--- config.mk ---
export PLATFORM = ihp-sg13g2
export DESIGN_NAME = logic_result_fifo
export DESIGN_NICKNAME = d
export VERILOG_FILES = /design/src/rtl/logic_result_fifo.sv
export SDC_FILE = /design/constraint.sdc
export NUM_CORES = 1
export LEC_CHECK = 0
export BUFFER_PORTS_ARGS = -buffer_cell sg13g2_buf_2
export CORE_UTILIZATION = 58
export CTS_CLUSTER_SIZE = 6
export DETAILED_ROUTE_END_ITERATION = 7
export HOLD_SLACK_MARGIN = 0.1
export PLACE_DENSITY = 0.91
export SLEW_MARGIN = 20
export SYNTH_ARGS = -nofsm -noshare
export SYNTH_HDL_FRONTEND = slang
export SYNTH_SLANG_ARGS = --single-unit
--- constraint.sdc ---
create_clock -name clk -period 1.16 [get_ports clk]
set_input_delay 0.232 -clock clk [delete_from_list [all_inputs] [get_ports clk]]
set_output_delay 0.232 -clock clk [all_outputs]
set_load 0.01 [all_outputs]
--- src/rtl/logic_result_fifo.sv ---
// Registered result FIFO behind the 32-bit bitwise logic units: captures each result
// together with its zero/negative flags and replays them in order over valid/ready.
module logic_result_fifo #(
    parameter int WIDTH = 32,
    parameter int DEPTH = 4,
    parameter int CW    = 3
) (
    input  logic             clk,
    input  logic             rst_n,
    input  logic [WIDTH-1:0] in_data,
    input  logic             in_valid,
    output logic             in_ready,
    output logic [WIDTH-1:0] out_data,
    output logic             out_zero,
    output logic             out_neg,
    output logic             out_valid,
    input  logic             out_ready,
    output logic [CW-1:0]    count,
    output logic             drop_err
);

    localparam int            AW       = $clog2(DEPTH);
    localparam logic [CW-1:0] FULL_CNT = CW'(DEPTH);

    typedef struct packed {
        logic [WIDTH-1:0] data;
        logic             zero;
        logic             neg;
    } entry_t;

    entry_t        mem_q [DEPTH];
    entry_t        head;
    logic [AW-1:0] wr_ptr_q, wr_ptr_d;
    logic [AW-1:0] rd_ptr_q, rd_ptr_d;
    logic [CW-1:0] count_q, count_d;
    logic          drop_err_q, drop_err_d;
    logic          push, pop;

    // Both handshake outputs come only from count_q, so out_ready never reaches in_ready.
    assign in_ready  = (count_q != FULL_CNT);
    assign out_valid = (count_q != '0);
    assign push      = in_valid && in_ready;
    assign pop       = out_valid && out_ready;

    // NOTE: every signal driven here gets a default first so no latch can be inferred.
    always_comb begin
        wr_ptr_d   = wr_ptr_q;
        rd_ptr_d   = rd_ptr_q;
        count_d    = count_q;
        drop_err_d = drop_err_q | (in_valid & ~in_ready);

        // DEPTH is a power of two, so the pointers wrap simply by overflowing AW bits.
        if (push) wr_ptr_d = wr_ptr_q + AW'(1);
        if (pop)  rd_ptr_d = rd_ptr_q + AW'(1);

        unique case ({push, pop})
            2'b10:   count_d = count_q + CW'(1);
            2'b01:   count_d = count_q - CW'(1);
            default: count_d = count_q;
        endcase
    end

    // NOTE: non-blocking assignments for all state so every register samples pre-edge values.
    always_ff @(posedge clk or negedge rst_n) begin
        if (!rst_n) begin
            wr_ptr_q   <= '0;
            rd_ptr_q   <= '0;
            count_q    <= '0;
            drop_err_q <= 1'b0;
        end else begin
            wr_ptr_q   <= wr_ptr_d;
            rd_ptr_q   <= rd_ptr_d;
            count_q    <= count_d;
            drop_err_q <= drop_err_d;
        end
    end

    // NOTE: storage is deliberately not reset; out_valid gates every read of it.
    always_ff @(posedge clk) begin
        if (push) begin
            mem_q[wr_ptr_q] <= '{data: in_data,
                                 zero: (in_data == '0),
                                 neg:  in_data[WIDTH-1]};
        end
    end

    assign head     = mem_q[rd_ptr_q];
    assign out_data = out_valid ? head.data : '0;
    assign out_zero = out_valid ? head.zero : 1'b0;
    assign out_neg  = out_valid ? head.neg  : 1'b0;
    assign count    = count_q;
    assign drop_err = drop_err_q;

endmodule

# Yosys cells after proc, flatten, opt, wreduce, memory -nomap -nowiden
# Memory sizes are Yosys's and may differ from the RTL's.
# Index checks and enable logic that the tools add are counted.
# word_totals
reg_bits	8
mem_bits_rw	136
output_inout_bits	40
word_cells	26
mem_count	1
# memory_table
name	words	width	read_ports	rd_clocked_by_memory_dff	write_ports	line_no	rtl
mem_q	4	34	1	0	1	31	entry_t mem_q [DEPTH];
# op_classes
add_sub_neg	4
eq_ne	3
muxes	6
bitwise	3
reduce_logical	5
# ops
cell	count
$logic_not 32->1	1
$mux 32	1
$pmux 3 s2	1
$add 2x1->2 const B	2
$mux 1	4
$add 3x1->3 const B	1
$ne 3x3->1 const B	1
$reduce_bool 3->1	1
$sub 3x1->3 const B	1
$eq 2x1->1 const B	1
$eq 2x2->1 const B	1
$logic_and 1x1->1	2
$reduce_bool 2->1	1
$and 1x1->1	1
$not 1->1	1
$or 1x1->1	1

# Logic depth before layout (Yosys ltp)
# Gate-level depths: netlist (run 1).
# depth
depth_word	4
ltp_mapped	7
ltp_nobuf	4

# Worst setup path after synthesis (run 1)
# No wires, ideal clock.
# synth_path
kind	reg-to-reg
startpoint	register count_q[0], in the netlist count[0]
endpoint	memory mem_q[0][1] (netlist bit)
arrival_time_ns	0.960
t_required_ns	1.038
path_slack_ns	0.078
path_stages_with_launch	8
cell_sequence	dfrbpq_1 buf_16 nor2_2 a21o_2 nor3_2 buf_8 buf_16 mux2_1
# synth_between
elab_chain_cells	4
# synth_rtl
item	line_no	rtl
start, declared	35	logic [CW-1:0] count_q, count_d;
start signal, assigned	73	count_q <= count_d;
$ne 3x3->1	40	assign in_ready = (count_q != FULL_CNT);
$logic_and 1x1->1	42	assign push = in_valid && in_ready;
$mux 1	80	if (push) begin
$mux 1 (not written as such)	81	mem_q[wr_ptr_q] <= '{data: in_data,
end, declared	31	
# No other way between the ends.

# Final worst setup path (run 1)
# layout_path
startpoint	register rd_ptr_q[0]
endpoint	output out_data[23]
# layout_between
elab_chain_cells	2
# layout_rtl
item	line_no	rtl
start, declared	34	logic [AW-1:0] rd_ptr_q, rd_ptr_d;
start signal, assigned	72	rd_ptr_q <= rd_ptr_d;
$mem_v2 4x34	--	
$mux 32	88	assign out_data = out_valid ? head.data : '0;
end, declared	13	output logic [WIDTH-1:0] out_data,
# No other way between the ends.

==> out/results.tsv, run 1 <==
metric	value	unit
clock network power share	23.4	%
Crit Path Max Fanout	6	
DR WL Metal3	11.4	mm
Setup Viol. Count Final	104	
CP delay by family, top	buffers and inverters	
number of I/O port buffers	75	
final cell count without fillers	768	
Final WS setup	-0.316	ns
number of synthesized register bits	140	
synthesized area	12200	sq um
max-fanout violation count	1	
outcome	finished, violations left	
initial cell density of the core	60.1	%
Syn Area/Cell	29.3	sq um
grt total ovfl	0	
Die Area	32300	sq um
sw frac	24.7	%
failing checks	max-fanout violations, negative setup slack	
DRC viols	0	
placed cells	663	
Worst setup SP type	flop	
TritonCTS Buffers	49	
skew final	0.00851	ns
global placement routability congestion	0.486	
NumNets Final	794	
initial antenna violation count	0	
unique cell type count in the Yosys netlist	34	
P_sw	0.00635	W
Synth top area share	56.4	%
Clock Tree Buf Depth	3	
Core Region	20200	sq um
max-cap check violation count	0	
xor/xnor cell area share of the yosys netlist	0.597	%
Slew Limit Fails	0	
final worst path period share	127	%
Total GRT Usage	11.2	%
clock period minus final worst setup slack	1.48	ns
Area growth syn-to-layout	37.6	%
Gate Count Post-Synth	415	
ratio of cells with drive above 1 in the final layout	26.6	%
peak supply drop	13.8	mV
crit-path max cell delay	0.23	ns
die height	180	um
RSZ-0062 raised after global routing	yes	
Setup crit end kind	output pin	
Most used DFF post-synth	dfrbpq_1	
first-pass GRT wire length	39.5	mm
n_taps	0	
minimum hold slack	0.115	ns
clock latency on the worst-skew pair	0.37	ns
antenna-violating nets left	0	
Yosys top cell by area	dfrbpq_1	
overall power	0.0258	W
most common cell after layout, fill and taps aside	dfrbpq_1	
routed vias/inst	6.54	
P per Cell Area	1540	nW/um^2
crit path buf inv count	3	
Slew @ Worst Pin	0.291	ns
sequential power share	42.1	%
Pre-Repair DR Iteration Count	4	
ant diodes	0	
CTS Root Cell	buf_8	
setup tns final	-9.87	ns
register area share after synthesis	56.4	%
fmax	0.677	GHz
Metal2 WL	17.5	mm
CP Data Required Time	0.93	ns
HPWL Detailed	16.1	mm
pin count of the biggest net entering global routing	17	
Leak Pwr	416	nW
CTS tree	built	
Comb power frac	34.5	%
Internal Dissipation	0.0194	W
Worst EP arrival	1.24	ns
Slew HR	88.4	%
Compound-Gate Fraction of Synth Area	0.791	%
Hold Crit Class	in -> reg	
WL Metal4	1.83	mm
most frequent cells in the layout	dfrbpq_1, tiehi, mux2_1, buf_2, buf_8	
Die X	180	um
CP cell instances	buf_8, buf_16, mux4_1, and2_2, buf_2	
largest family of logic cells by synthesized area	multiplexers	
drt total wl	30.7	mm
H-tree Lvls	5	
wire per inst	40.0	um
clock slew at reported path FFs	0.03	ns
CTS Sinks	140	
Hold Vio Cnt, Final	0	
Yosys Warn Count	1	
simple-gate share of the synthesized area	4.79	%
Place WS	-0.117	ns
vias post-DR	5022	
vias in the first global route	5042	
Top Ports	76	
Synth area leaders	dfrbpq_1, mux2_1, mux4_1	
Row Count	37	
Setup CP Type	reg -> out	
slowest CP cell	mux4_1	
First DRT Iteration DRCs	415	
multiplexer share of the synthesized area	30.1	%
[synthesized netlist by cell type (all sizes together), types with 2 or more instances]
cell / count
a21oi: 4
a22oi: 2
and2: 33
buf: 32
dfrbpq: 140
inv: 3
mux2: 132
mux4: 33
nand2: 3
nand3: 2
nand4: 2
nor2: 2
nor2b: 2
nor3: 2
nor4: 8
o21ai: 2
xnor2: 5
[routing by layer]
metal | part of all wire (%) | global-route usage [%] | vias up
Metal5 | 0.039 | 0 | -
Metal4 | 6.0 | 0.573 | 2
Metal3 | 37 | 15.3 | 234
Metal2 | 57 | 30.7 | 2542
Metal1 | - | - | 2244
[layout make-up]
class | instances | area, sq um
flip-flops and latches | 140 | 6870
clock inverters | 12 | 65.3
repair buffers | 193 | 2860
inverters | 3 | 21.8
fillers | 545 | 3490
multi-input cells | 239 | 4430
tie cells | 132 | 958
clock buffers | 49 | 1500
[stage by stage]
stage | util (%) | cell area, sq um
final | 82.7 | 16700
after detailed placement | 68.6 | 13900
after global placement | 68.6 | 13900
after CTS | 79.4 | 16000
after global routing | 82.7 | 16700
after floorplan | - | 13100
[registers in the layout, summed over array words and instances (netlist names)]
signal / flops
rd_ptr_q: 2
count: 3
wr_ptr_q: 2
drop_err: 1
mem_q: 132
[what timing repair did]
item | in CTS | in global routing
hold buffers | 17 | 0
setup endpoints to repair | 36 | 120
pin swaps | 21 | 19
hold endpoints to repair | 37 | 0
setup buffers | 9 | 20
resized for setup | 33 | 45
[kinds of logic (layout without fill, tap and decap cells)]
| logic type | after synthesis | in the layout |
|---|---|---|
| buf+inv | 35 | 257 |
| other cells | 1 | 132 |
| mux | 165 | 165 |
| xor+xnor | 5 | 5 |
| flops | 140 | 140 |
| compound gates | 9 | 9 |
| simple gates | 60 | 60 |
[power by group through the flow]
stage	sequential, W	clock (W)	combinational, W
global route	0.0110	0.00624	0.00933
finish	0.0108	0.00603	0.00888
global placement	0.0105	0	0.00693
detailed placement	0.0107	0	0.00709
floorplan	0.0103	0	0.00542
CTS	0.0107	0.00590	0.00781
[path summary, 6_finish.rpt]
check                             from      endpoint  slack [ns]  cells past startpoint
max in group asynchronous        rst_n      count[0]        0.99                      1
setup / recovery           rd_ptr_q[0]  out_data[23]       -0.32                      5
hold reg to reg               drop_err      drop_err        0.32                      2
hold / removal             in_data[25]  mem_q[2][27]        0.11                      2
setup reg to reg              count[1]  mem_q[0][10]       -0.05                      7
min in group asynchronous        rst_n   rd_ptr_q[1]        0.14                      1
Power figures use the tool's default switching activity.
==> inputs of run 2 (changes only) <==
Settings changed: CORE_MARGIN set to 17, TNS_END_PERCENT set to 5.
==> out/results.tsv, run 2 (synthesized netlist as in run 1, its figures left out) <==
metric	value	unit	change
Worst setup SP type	flop		
First DRT Iteration DRCs	562		+35%
RSZ-0062 raised after global routing	yes		
Most flops, register	mem_q		
P per Cell Area	1570	nW/um^2	+1.9%
first-pass GRT wire length	43.5	mm	+10%
grt total ovfl	0		unchanged
final cell count without fillers	750		-2.3%
CP delay by family, top	simple AND/OR/NAND/NOR gates		
Hold Vio Cnt, Final	0		unchanged
Leak Pwr	435	nW	+4.6%
routed vias/inst	6.88		+5.2%
ratio of cells with drive above 1 in the final layout	24.8	%	-1.8 points
crit path launch	count[1]		
Slew Limit Fails	0		unchanged
Total GRT Usage	12.7	%	+1.5 points
max reg flops	132		unchanged
global placement routability congestion	0.493		+1.4%
Final WS setup	-0.298	ns	+0.0187 ns
WL Metal4	3.11	mm	+70%
final worst path period share	126	%	-1.6 points
drt total wl	32.1	mm	+4.5%
Metal3 Use GR	16.5	%	+1.2 points
clock latency on the worst-skew pair	0.38	ns	about the same
antenna-violating nets left	0		unchanged
Place WS	-0.0894	ns	+0.0271 ns
Setup Viol. Count Final	159		+53%
CTS Sinks	140		unchanged
CP cell instances	or3_2, buf_8, buf_1, and2_1, buf_2		
number of I/O port buffers	75		unchanged
Metal2 usage	35.1	%	+4.4 points
Setup CP Type	reg -> out		
HPWL Detailed	16.2	mm	+1.1%
CTS Root Cell	buf_8		
outcome	finished, violations left		
Hold Crit Class	in -> reg		
RR Startpoint	count[0]		
DRC viols	0		unchanged
TritonCTS Buffers	49		unchanged
Crit Path Max Fanout	5		-1
Setup crit end kind	output pin		
Metal2 WL	17.4	mm	-0.38%
DR WL Metal3	11.6	mm	+1.6%
wire per inst	42.8	um	+7.1%
placed cells	658		-0.75%
vias in the first global route	5113		+1.4%
clock period minus final worst setup slack	1.46	ns	-0.0187 ns
layer with the highest usage	Metal2		
crit path buf inv count	3		unchanged
max-cap check violation count	0		unchanged
initial cell density of the core	60.3	%	+0.20 points
crit-path max cell delay	0.26	ns	+0.03 ns
# fillers	566		+3.9%
H-tree Lvls	5		unchanged
Worst EP arrival	1.23	ns	about the same
Pre-Repair DR Iteration Count	5		+1
ant diodes	0		unchanged
vias post-DR	5160		+2.7%
Slew HR	86.6	%	-1.7 points
Die X	179	um	-0.56%
die height	179	um	-0.56%
most common cell after layout, fill and taps aside	dfrbpq_1		
Clock Tree Buf Depth	3		unchanged
Metal4 Use GR	1.45	%	+0.88 points
n_taps	0		unchanged
skew final	0.0170	ns	+0.00845 ns
initial antenna violation count	0		unchanged
Die Area	31900	sq um	-1.1%
failing checks	max-fanout violations, negative setup slack		
CTS tree	built		
peak supply drop	20.5	mV	+48%
max-fanout violation count	1		unchanged
Row Count	37		unchanged
Top Ports	76		unchanged
most frequent cells in the layout	dfrbpq_1, tiehi, mux2_1, buf_2, buf_8		
HP Start	in_data[20]		
slowest CP cell	or3_2		
fmax	0.686	GHz	+1.3%
NumNets Final	776		-2.3%
Slew @ Worst Pin	0.335	ns	+0.0434 ns
pin count of the biggest net entering global routing	17		unchanged
clock slew at reported path FFs	0.03	ns	about the same
Core Region	20100	sq um	-0.33%
CP Data Required Time	0.93	ns	about the same
Area growth syn-to-layout	33.1	%	
-- run 2: cell types whose count changed in the layout (fill, tap and decap cells not counted), sizes merged --
cell	change
buf	-23
dlygate4sd3	+5
-- run 2: where the power goes --
part / switching [W] / internal (W) / total [W]
clock network: 0.00196 / 0.00412 / 0.00608
logic: 0.00330 / 0.00504 / 0.00834
registers: 0.00120 / 0.00978 / 0.0110
-- run 2: cell type report --
type | count | area, sq um | area share (%)
tie cells | 132 | 958 | 5.92
inverters | 3 | 21.8 | 0.135
clock buffers | 49 | 1500 | 9.30
clock inverters | 12 | 65.3 | 0.404
flip-flops and latches | 140 | 6870 | 42.5
repair buffers | 175 | 2340 | 14.5
multi-input cells | 239 | 4420 | 27.3
-- run 2: final timing paths --
check	cells after the start	to	slack, ns
hold reg to reg	1	mem_q[1][9]	0.32
setup reg to reg	7	mem_q[2][7]	-0.17
setup / recovery	5	out_data[17]	-0.30
max in group asynchronous	2	drop_err	0.65
min in group asynchronous	2	wr_ptr_q[1]	0.48
hold / removal	2	mem_q[3][22]	0.11
-- run 2: per-stage QoR --
step | cell area (sq um) | TNS [ns] | utilization, % | hold slack (ns) | power (W)
6_report | 16200 | -19.44 | 80.3 | 0.110 | 0.0254
3_3_place_gp | 13900 | -0.200 | 68.9 | 0.274 | 0.0175
4_1_cts | 16000 | -9.32 | 79.6 | 0.102 | 0.0246
2_1_floorplan | 13100 | 0 | - | 0.284 | 0.0157
5_1_grt | 16200 | -27.17 | 80.3 | 0.108 | 0.0261
3_5_place_dp | 13900 | -0.302 | 68.9 | 0.309 | 0.0178
-- run 2: per-layer routing --
layer	share of wire (%)	vias to the layer above
Metal3	36	373
Metal5	0.034	-
Metal1	-	2217
Metal4	9.7	6
Metal2	54	2564
-- run 2: timing repair --
item	4_1_cts	5_1_grt
setup endpoints to repair	37	125
endpoints found under the hold margin	56	2
setup buffers	3	6
hold buffers	21	1
gates resized for setup	25	5
pin swaps	6	4
-- run 2: worst register-to-register path: cells and delay by family (launching register included) --
kind / cells / stage delay (ns)
simple gates: 2 / 0.32
mux: 1 / 0.16
compound gates: 1 / 0.15
buf+inv: 3 / 0.37
flops: 1 / 0.20
